### src/rtl/serial_collector_pkg.sv
// Shared types for the serial collector: FSM state encoding and shift-direction constants.
// The direction constants match the ALU shifter that feeds this block.
package serial_collector_pkg;

    typedef enum logic [1:0] {
        SC_IDLE    = 2'd0,
        SC_COLLECT = 2'd1,
        SC_PARITY  = 2'd2,
        SC_FULL    = 2'd3
    } sc_state_t;

    localparam logic DIR_MSB_FIRST = 1'b0;
    localparam logic DIR_LSB_FIRST = 1'b1;

endpackage

### src/rtl/serial_collector_bit_counter.sv
// Bit counter for the serial collector: counts accepted data bits and flags the bit
// that completes a word, wrapping back to zero on that same edge.
module bit_counter #(
    parameter int WIDTH = 4
) (
    input  logic clk,
    input  logic rst_n,
    input  logic inc,
    input  logic clr,
    output logic wrap
);

    localparam int CNT_W = $clog2(WIDTH + 1);

    logic [CNT_W-1:0] count;

    // High on the increment that would make count reach WIDTH.
    assign wrap = inc && (count == CNT_W'(WIDTH - 1));

    // NOTE: sequential state uses non-blocking assignments so every register samples
    // pre-edge values; blocking here would create order-dependent simulation races.
    always_ff @(posedge clk or negedge rst_n) begin
        if (!rst_n) begin
            count <= '0;
        end else if (clr || wrap) begin
            count <= '0;
        end else if (inc) begin
            count <= count + 1'b1;
        end
    end

endmodule

### src/rtl/serial_collector.sv
// Serial-in/parallel-out collector with valid/ack output handshake and bit backpressure.
// Optional even-parity trailer bit enabled by defining SERIAL_COLLECTOR_PARITY_EN.
module serial_collector
    import serial_collector_pkg::*;
#(
    parameter int WIDTH = 4
) (
    input  logic             clk,
    input  logic             rst_n,
    input  logic             clear,
    input  logic             bit_in,
    input  logic             bit_valid,
    output logic             bit_ready,
    input  logic             dir,
    output logic [WIDTH-1:0] out,
    output logic             out_valid,
    input  logic             out_ack,
    output logic             parity_err
);

    sc_state_t        state;
    sc_state_t        state_next;
    logic [WIDTH-1:0] shreg;
    logic [WIDTH-1:0] shift_next;
    logic             dir_q;
    logic             dir_eff;
    logic             shift_en;
    logic             wrap;
    logic             ack_take;
`ifdef SERIAL_COLLECTOR_PARITY_EN
    logic             parity_take;
    logic             parity_q;
`endif

    bit_counter #(.WIDTH(WIDTH)) u_bit_counter (
        .clk   (clk),
        .rst_n (rst_n),
        .inc   (shift_en),
        .clr   (clear),
        .wrap  (wrap)
    );

    // State register
    always_ff @(posedge clk or negedge rst_n) begin
        if (!rst_n) begin
            state <= SC_IDLE;
        end else begin
            state <= state_next;
        end
    end

    // Next-state logic
    // NOTE: every combinational output gets a default first so no path leaves it
    // unassigned, which would otherwise infer a latch.
    always_comb begin
        state_next = state;
        if (clear) begin
            state_next = SC_IDLE;
        end else begin
            case (state)
                SC_IDLE:    if (shift_en) state_next = SC_COLLECT;
                SC_COLLECT: begin
                    if (shift_en && wrap) begin
`ifdef SERIAL_COLLECTOR_PARITY_EN
                        state_next = SC_PARITY;
`else
                        state_next = SC_FULL;
`endif
                    end
                end
`ifdef SERIAL_COLLECTOR_PARITY_EN
                SC_PARITY:  if (parity_take) state_next = SC_FULL;
`endif
                SC_FULL:    if (out_ack) state_next = SC_IDLE;
                default:    state_next = SC_IDLE;
            endcase
        end
    end

    // FSM outputs
    always_comb begin
        bit_ready = (state != SC_FULL);
        shift_en  = bit_valid && ((state == SC_IDLE) || (state == SC_COLLECT));
        ack_take  = out_ack && (state == SC_FULL);
`ifdef SERIAL_COLLECTOR_PARITY_EN
        parity_take = bit_valid && (state == SC_PARITY);
`endif
    end

    // Direction is taken live on the first bit of a frame, then frozen in dir_q.
    assign dir_eff = (state == SC_IDLE) ? dir : dir_q;

    always_comb begin
        if (dir_eff == DIR_MSB_FIRST) begin
            shift_next = {shreg[WIDTH-2:0], bit_in};
        end else begin
            shift_next = {bit_in, shreg[WIDTH-1:1]};
        end
    end

    // NOTE: shreg and out are small control-path registers, so they take the async
    // reset; a large storage array would normally be left unreset.
    always_ff @(posedge clk or negedge rst_n) begin
        if (!rst_n) begin
            shreg     <= '0;
            dir_q     <= DIR_MSB_FIRST;
            out       <= '0;
            out_valid <= 1'b0;
        end else if (clear) begin
            shreg     <= '0;
            out       <= '0;
            out_valid <= 1'b0;
        end else begin
            if (shift_en) begin
                shreg <= shift_next;
                if (state == SC_IDLE) dir_q <= dir;
                if (wrap) begin
                    out <= shift_next;
`ifndef SERIAL_COLLECTOR_PARITY_EN
                    out_valid <= 1'b1;
`endif
                end
            end
`ifdef SERIAL_COLLECTOR_PARITY_EN
            if (parity_take) out_valid <= 1'b1;
`endif
            if (ack_take) out_valid <= 1'b0;
        end
    end

`ifdef SERIAL_COLLECTOR_PARITY_EN
    // Even parity over the held word plus the trailer bit; nonzero means mismatch.
    always_ff @(posedge clk or negedge rst_n) begin
        if (!rst_n) begin
            parity_q <= 1'b0;
        end else if (clear || ack_take) begin
            parity_q <= 1'b0;
        end else if (parity_take) begin
            parity_q <= ^{out, bit_in};
        end
    end

    assign parity_err = parity_q;
`else
    assign parity_err = 1'b0;
`endif

endmodule

### config.mk
export PLATFORM = ihp-sg13g2
export DESIGN_NAME = serial_collector
export DESIGN_NICKNAME = d
export VERILOG_FILES = /design/src/rtl/serial_collector_pkg.sv /design/src/rtl/serial_collector_bit_counter.sv /design/src/rtl/serial_collector.sv
export SDC_FILE = /design/constraint.sdc
export NUM_CORES = 1
export LEC_CHECK = 0
export BUFFER_PORTS_ARGS = -buffer_cell sg13g2_buf_1
export CELL_PAD_IN_SITES_DETAIL_PLACEMENT = 0
export CELL_PAD_IN_SITES_GLOBAL_PLACEMENT = 1
export CORE_AREA = 24 24 87 90
export DETAILED_ROUTE_END_ITERATION = 6
export DIE_AREA = 0 0 111 114
export GPL_TIMING_DRIVEN = 0
export PLACE_DENSITY_LB_ADDON = 0.1
export SYNTH_ARGS = -nofsm -noshare
export SYNTH_HDL_FRONTEND = slang
export SYNTH_SLANG_ARGS = --single-unit
export TNS_END_PERCENT = 100
### constraint.sdc
create_clock -name clk -period 2.4 [get_ports clk]
set_input_delay 0.24 -clock clk [delete_from_list [all_inputs] [get_ports clk]]
set_output_delay 0.24 -clock clk [all_outputs]
set_load 0.1 [all_outputs]
==> results of run 1 <==
==> per-stage QoR <==
step                hold slack (ps)  std cells  setup WS (ps)  instance area (sq um)
global placement                274         82           1370                   1360
floorplan                       263         70           1390                   1280
detailed placement              275         86           1340                   1390
finish                          269         92           1330                   1440
global route                    258         92           1250                   1440
CTS                             264         92           1310                   1440
==> sequential cells by signal, indices dropped and copies added, names as in the netlist <==
name and flops:
u_bit_counter.count 3, dir_q 1, shreg 4, out_valid 1, out 4, state 2
==> cells in the mapped netlist (all sizes together) <==
cell    number  area, sq um
nand2        3         21.8
nor2b        1         9.07
buf          2         16.3
dfrbpq      15          735
o21ai        8         72.6
tielo        1         7.26
nor3         5         67.1
xnor2        1         14.5
nor2         6         43.5
a21oi       10         90.7
xor2         1         14.5
a21o         1         12.7
mux2         6          109
inv          9         49.0
nand2b       1         14.5
==> final timing paths <==
check | from | endpoint | cells after the start
worst max register to register | state[1] | out_valid | 5
min in group asynchronous | rst_n | state[1] | 2
max in group asynchronous | rst_n | out[0] | 3
worst min-delay path | dir | dir_q | 2
worst max-delay path | state[1] | bit_ready | 2
worst min register to register | u_bit_counter.count[2] | u_bit_counter.count[2] | 2
==> cell families after synthesis <==
kind of cell | after synthesis | share of synthesized area [%]
other | 1 | 0.568
muxes | 6 | 8.52
xor gates and xnor gates | 2 | 2.27
DFF | 15 | 57.5
and+or+nand+nor | 16 | 12.2
buffers and inverters | 11 | 5.11
AOI/OAI and AO/OA | 19 | 13.8
==> per-layer routing <==
metal	routed length [microns]	share of wire (%)	GRT usage (%)	vias to the layer above
Metal5	0	0	0	-
Metal4	22	0.99	0	0
Metal2	1060	48	6.36	246
Metal1	-	-	-	287
Metal3	1140	51	4.97	6
==> power groups by stage <==
stage	Sequential, mW	Clock, mW	Combinational, mW
2_1_floorplan	0.367	0	0.0294
3_3_place_gp	0.362	0	0.0471
3_5_place_dp	0.362	0	0.0486
4_1_cts	0.358	0.101	0.0489
5_1_grt	0.358	0.115	0.0537
6_report	0.358	0.0976	0.0480
==> final cells by class <==
type	count	area share, %
Inverter	9	3.39
Clock buffer	5	3.14
Sequential cell	15	50.9
Clock inverter	1	0.377
Timing Repair Buffer	16	8.04
Multi-Input combinational cell	43	32.5
Buffer	2	1.13
Tie cell	1	0.503
==> summary.txt, run 1 <==
Clock tree
  – CTS tree: built
  – Clock Sinks: 15
  – Worst-Skew Late Latency: about 180 ps
  – Post-CTS Resized: 0
  – H-tree levels: 2
  – CTS max path bufs: 2
  – Clock transition at path regs: about 50 ps
  – Setup bufs post-CTS: 0
  – Root Buffer: buf_2
  – Hold buffers post-CTS: 0
  – TritonCTS Buffers: 5

Yosys
  – #FFs+latches synth: 15
  – Post-synth cell types: 17
  – Register area share after synthesis: a little under three fifths
  – Yosys warnings: 1
  – Synth Instances: 70
  – Syn avg cell area: roughly 18 sq um
  – Area of the mapped netlist: ~0.0013 sq mm
  – Syn_nets: 77

Final layout
  – Antenna fix cells: 0
  – Final core utilization: around 38%
  – Reg area: between 700 and 800 sq um
  – Most frequent cells in the layout: 17 x buf_1, 15 x dfrbpq_1, 10 x inv_1, 10 x a21oi_1, 8 x o21ai_1
  – FILL cells: 250
  – Final #Nets: 100
  – Commonest non-fill, non-tap cell in the layout: buf_1
  – Layout cell share with drive strength beyond 1: 10.9%
  – Area growth, synth to finish: 13.1%
  – Multi-input logic area: roughly 470 sq um

Global routing
  – Initial antenna violation count: 0
  – Grt ovf: 0
  – Pin count of the biggest net entering global routing: 9
  – Vias in the first global route: 621
  – Total GRT Usage: roughly 2.8%
  – First-pass GRT wire length: ~3.5 mm

Timing
  – Fin crit share: between 40% and 50%
  – Slew HR: a little over four fifths
  – Setup Viol. Count Final: 0
  – RSZ-0062 raised after global routing: no
  – Final Hold Vio Count: 0
  – Worst Skew: around 7.3 ps
  – Slew @ Worst Pin: around 420 ps
  – Tmin final: ~1100 ps
  – TNS Setup: 0 ps
  – Fmax: roughly 0.94 GHz
  – Final-report max-slew violation count: 0
  – Max-fanout violation count: 0

Worst setup path
  – Critical path required time: between 2000 and 2500 ps
  – Worst path bufs/invs: 1
  – Slowest stage cell, crit path: buf_1
  – Critical path arrival: ~830 ps
  – CP peak stage delay: approximately 350 ps
  – Nature of the critical path endpoint: output port
  – Setup Crit Path Kind: flip-flop to output port
  – CP Cell Sequence: nand2_1, buf_1
  – CP Launch Type: flip-flop
  – Crit path max-delay family: buffers and inverters
  – CP Max Fanout: 6
  – R2R Setup Slk: 1350 ps

Power and ir drop
  – Net switching fraction of the power: ~18%
  – Comb pwr share: under 10%
  – Reg power frac: between 70 and 80%
  – Switch Pwr: 89.3 uW
  – LEAKAGE: approximately 150 nW
  – Peak supply drop: between 0.0015 and 0.002 V
  – Clock network power share: 19.4%
  – Total power: between 500 and 600 uW
  – Internal Power: a little over 400 uW
  – Pwr dens: roughly 350 mW/mm^2

Die
  – Die Height: around 110 microns
  – Starting Density: roughly a third
  – Core box area: roughly 0.0038 sq mm
  – Well Taps: 0
  – I/O pins: 14
  – DIE AREA: about 0.013 sq mm
  – # rows: 16
  – Die Wd: ~110 microns

Routing
  – Routed vias/inst: between 5 and 6
  – WL/cell: 24.1 microns
  – Vias: between 500 and 600
  – Starting DRC count in detailed routing: 37
  – Post-Route WL: 2.22 mm
  – Remaining DRCs: 0
  – DRT Pass-1 Iters: 4
  – Routed Antenna Nets: 0

Placement
  – Detail Placement HPWL: 1.72 mm
  – IO Port Bufs: 12
  – Final Wtd Congestion: around 0.47

Run
  – Max cap viols: 0

Run status
  – Status: complete, no violations

Worst hold path
  – Hold Path Class: input pin to flip-flop
Power figures use the tool's default switching activity.
==> run 2, diff against run 1 <==
==> constraint.sdc (replaced) <==
create_clock -name clk -period 0.9 [get_ports clk]
set_input_delay 0.09 -clock clk [delete_from_list [all_inputs] [get_ports clk]]
set_output_delay 0.09 -clock clk [all_outputs]
set_load 0.1 [all_outputs]
==> run 2 against run 1 <==
Against the previous run:
- register-to-register slack worse by 1300 ps
- first-iteration DRC count is 16% lower
- clock power grew to 2.7 times the previous value
- combinational power grew to 2.9 times the previous value
- sequential cell count stayed put
- cell count is 7.6% higher
- clock skew is 3.0 ps lower
- non-clock buffer count is 7 higher
- final area is 6.5% higher
==> summary.txt, run 2 (synthesized netlist as in run 1, its figures left out) <==
Die
  – DIE AREA: 0.0127 sq mm (unchanged)
  – Die Wd: 111 microns (unchanged)
  – Core box area: 0.00380 sq mm (unchanged)
  – Die Height: 114 microns (unchanged)
  – # rows: 16 (unchanged)
  – I/O pins: 14 (unchanged)
  – Well Taps: 0 (unchanged)
  – Starting Density: 33.6% (unchanged)

Timing
  – Fin crit share: between 90% and 100%
  – Hold slack: 107 ps (-162 ps)
  – RSZ-0062 raised after global routing: yes
  – Setup Viol. Count Final: 0 (unchanged)
  – Slew @ Worst Pin: 420 ps (-0.767 ps)
  – Final Hold Vio Count: 0 (unchanged)
  – Tmin final: 855 ps
  – Slew HR: 83.3% (about the same)
  – Fmax: around 1.2 GHz
  – Max-fanout violation count: 0 (unchanged)
  – TNS Setup: 0 ps (unchanged)
  – Final-report max-slew violation count: 0 (unchanged)
  – Worst Skew: 4.29 ps (-3.04 ps)

Worst setup path
  – Setup Crit Path Kind: flip-flop to flip-flop
  – Critical path arrival: 910 ps (+80 ps)
  – Nature of the critical path endpoint: flip-flop
  – CP Max Fanout: 4 (-2)
  – Critical path required time: 960 ps (-1200 ps)
  – CP Launch Type: flip-flop

Global routing
  – Total GRT Usage: 2.97% (+0.17 points)
  – Initial antenna violation count: 0 (unchanged)
  – Pin count of the biggest net entering global routing: 9 (unchanged)
  – First-pass GRT wire length: 3.80 mm (+7.1%)
  – Grt ovf: 0 (unchanged)
  – Vias in the first global route: 613 (-1.3%)

Final layout
  – Final #Nets: 107 (+7.0%)
  – Design area: 0.00154 sq mm (+6.5%)
  – Most frequent cells in the layout: 21 x buf_1, 13 x dfrbpq_1, 10 x inv_1, 10 x a21oi_1, 8 x o21ai_1
  – FILL cells: 251 (+0.40%)
  – Final core utilization: 40.5% (+2.5 points)
  – Layout cell share with drive strength beyond 1: 18.2% (+7.3 points)
  – Antenna fix cells: 0 (unchanged)
  – Area growth, synth to finish: 20.5%
  – Commonest non-fill, non-tap cell in the layout: buf_1
  – Largest registers: out x4, shreg x4, u_bit_counter.count x3

Routing
  – DRT Pass-1 Iters: 3 (-1)
  – Vias: 542 (+0.56%)
  – WL/cell: 23.9 microns (-0.95%)
  – Remaining DRCs: 0 (unchanged)
  – Routed Antenna Nets: 0 (unchanged)
  – Routed vias/inst: 5.47 (-6.6%)
  – Post-Route WL: 2.36 mm (+6.6%)
  – Starting DRC count in detailed routing: 31 (-16%)

Clock tree
  – Clock Sinks: 15 (unchanged)
  – Clock transition at path regs: 50 ps (about the same)
  – CTS tree: built
  – Worst-Skew Late Latency: 190 ps (about the same)
  – TritonCTS Buffers: 5 (unchanged)
  – CTS max path bufs: 2 (unchanged)
  – H-tree levels: 2 (unchanged)
  – Root Buffer: buf_2
  – Hold buffers post-CTS: 0 (unchanged)

Power and ir drop
  – Pwr dens: 880 mW/mm^2 (+150%)
  – LEAKAGE: 145 nW (-4.6%)
  – Peak supply drop: 0.00380 V (+110%)

Placement
  – Final Wtd Congestion: 0.487 (+4.3%)
  – DP Area: 0.00140 sq mm (+0.26%)
  – Detail Placement HPWL: 1.76 mm (+2.3%)
  – IO Port Bufs: 12 (unchanged)

Run status
  – Status: complete, no violations

Run
  – Max cap viols: 0 (unchanged)

Worst hold path
  – Hold Path Class: input pin to flip-flop
==> run 2: cell count changes in the layout (fill, tap and decap cells not counted), sizes merged <==
cell  before  now
buf       23   30
==> run 2: per-layer routing <==
metal   global-route usage, %  wire [microns]  vias up
Metal1                      -               -      302
Metal2                   6.98            1180      240
Metal3                   5.12            1180        0
Metal4                      0               0        0
Metal5                      0               0        -
==> run 2: worst max-delay path, cell delays in order (launching register included) <==
cell and delay [ps]:
dfrbpq_2 200, nor2_1 70, mux2_2 220, mux2_1 150, a21oi_1 80
==> run 2: final cells by class <==
type / instances / area, sq um / share of cell area [%]
tie: 1 / 7.26 / 0.472
inverter: 9 / 49.0 / 3.18
sequential: 15 / 738 / 48.0
clock inverter: 1 / 5.44 / 0.354
buffer: 2 / 16.3 / 1.06
multi-input combinational: 43 / 479 / 31.1
clock buffer: 5 / 45.4 / 2.95
timing repair buffer: 23 / 198 / 12.9
==> run 2: worst paths after layout <==
check | start | end | slack, ps | cells after the start
hold reg to reg | u_bit_counter.count[2] | u_bit_counter.count[2] | 290 | 2
setup / recovery | state[1] | shreg[0] | 40 | 4
setup reg to reg | state[1] | shreg[0] | 40 | 4
min in group asynchronous | rst_n | out_valid | 330 | 2
max in group asynchronous | rst_n | u_bit_counter.count[1] | 510 | 2
hold / removal | dir | dir_q | 110 | 2
==> run 2: power by group <==
part           switching (mW)  internal (mW)  total (mW)
combinational          0.0821         0.0570       0.139
clock                   0.146          0.113       0.259
sequential             0.0129          0.943       0.956
total                   0.241           1.11        1.35
==> run 2: through the flow <==
stage | instances | setup slack [ps] | total power [mW]
CTS | 93 | 2.76 | 1.35
global route | 99 | -35.2 | 1.41
floorplan | 70 | 53.5 | 1.06
detailed placement | 86 | -154 | 1.10
finish | 99 | 44.6 | 1.35
global placement | 82 | -128 | 1.09
==> run 2: repair_timing <==
item	4_1_cts	5_1_grt
pin swaps	1	4
resized for setup	5	6
setup buffers	1	6
setup endpoints to repair	12	12
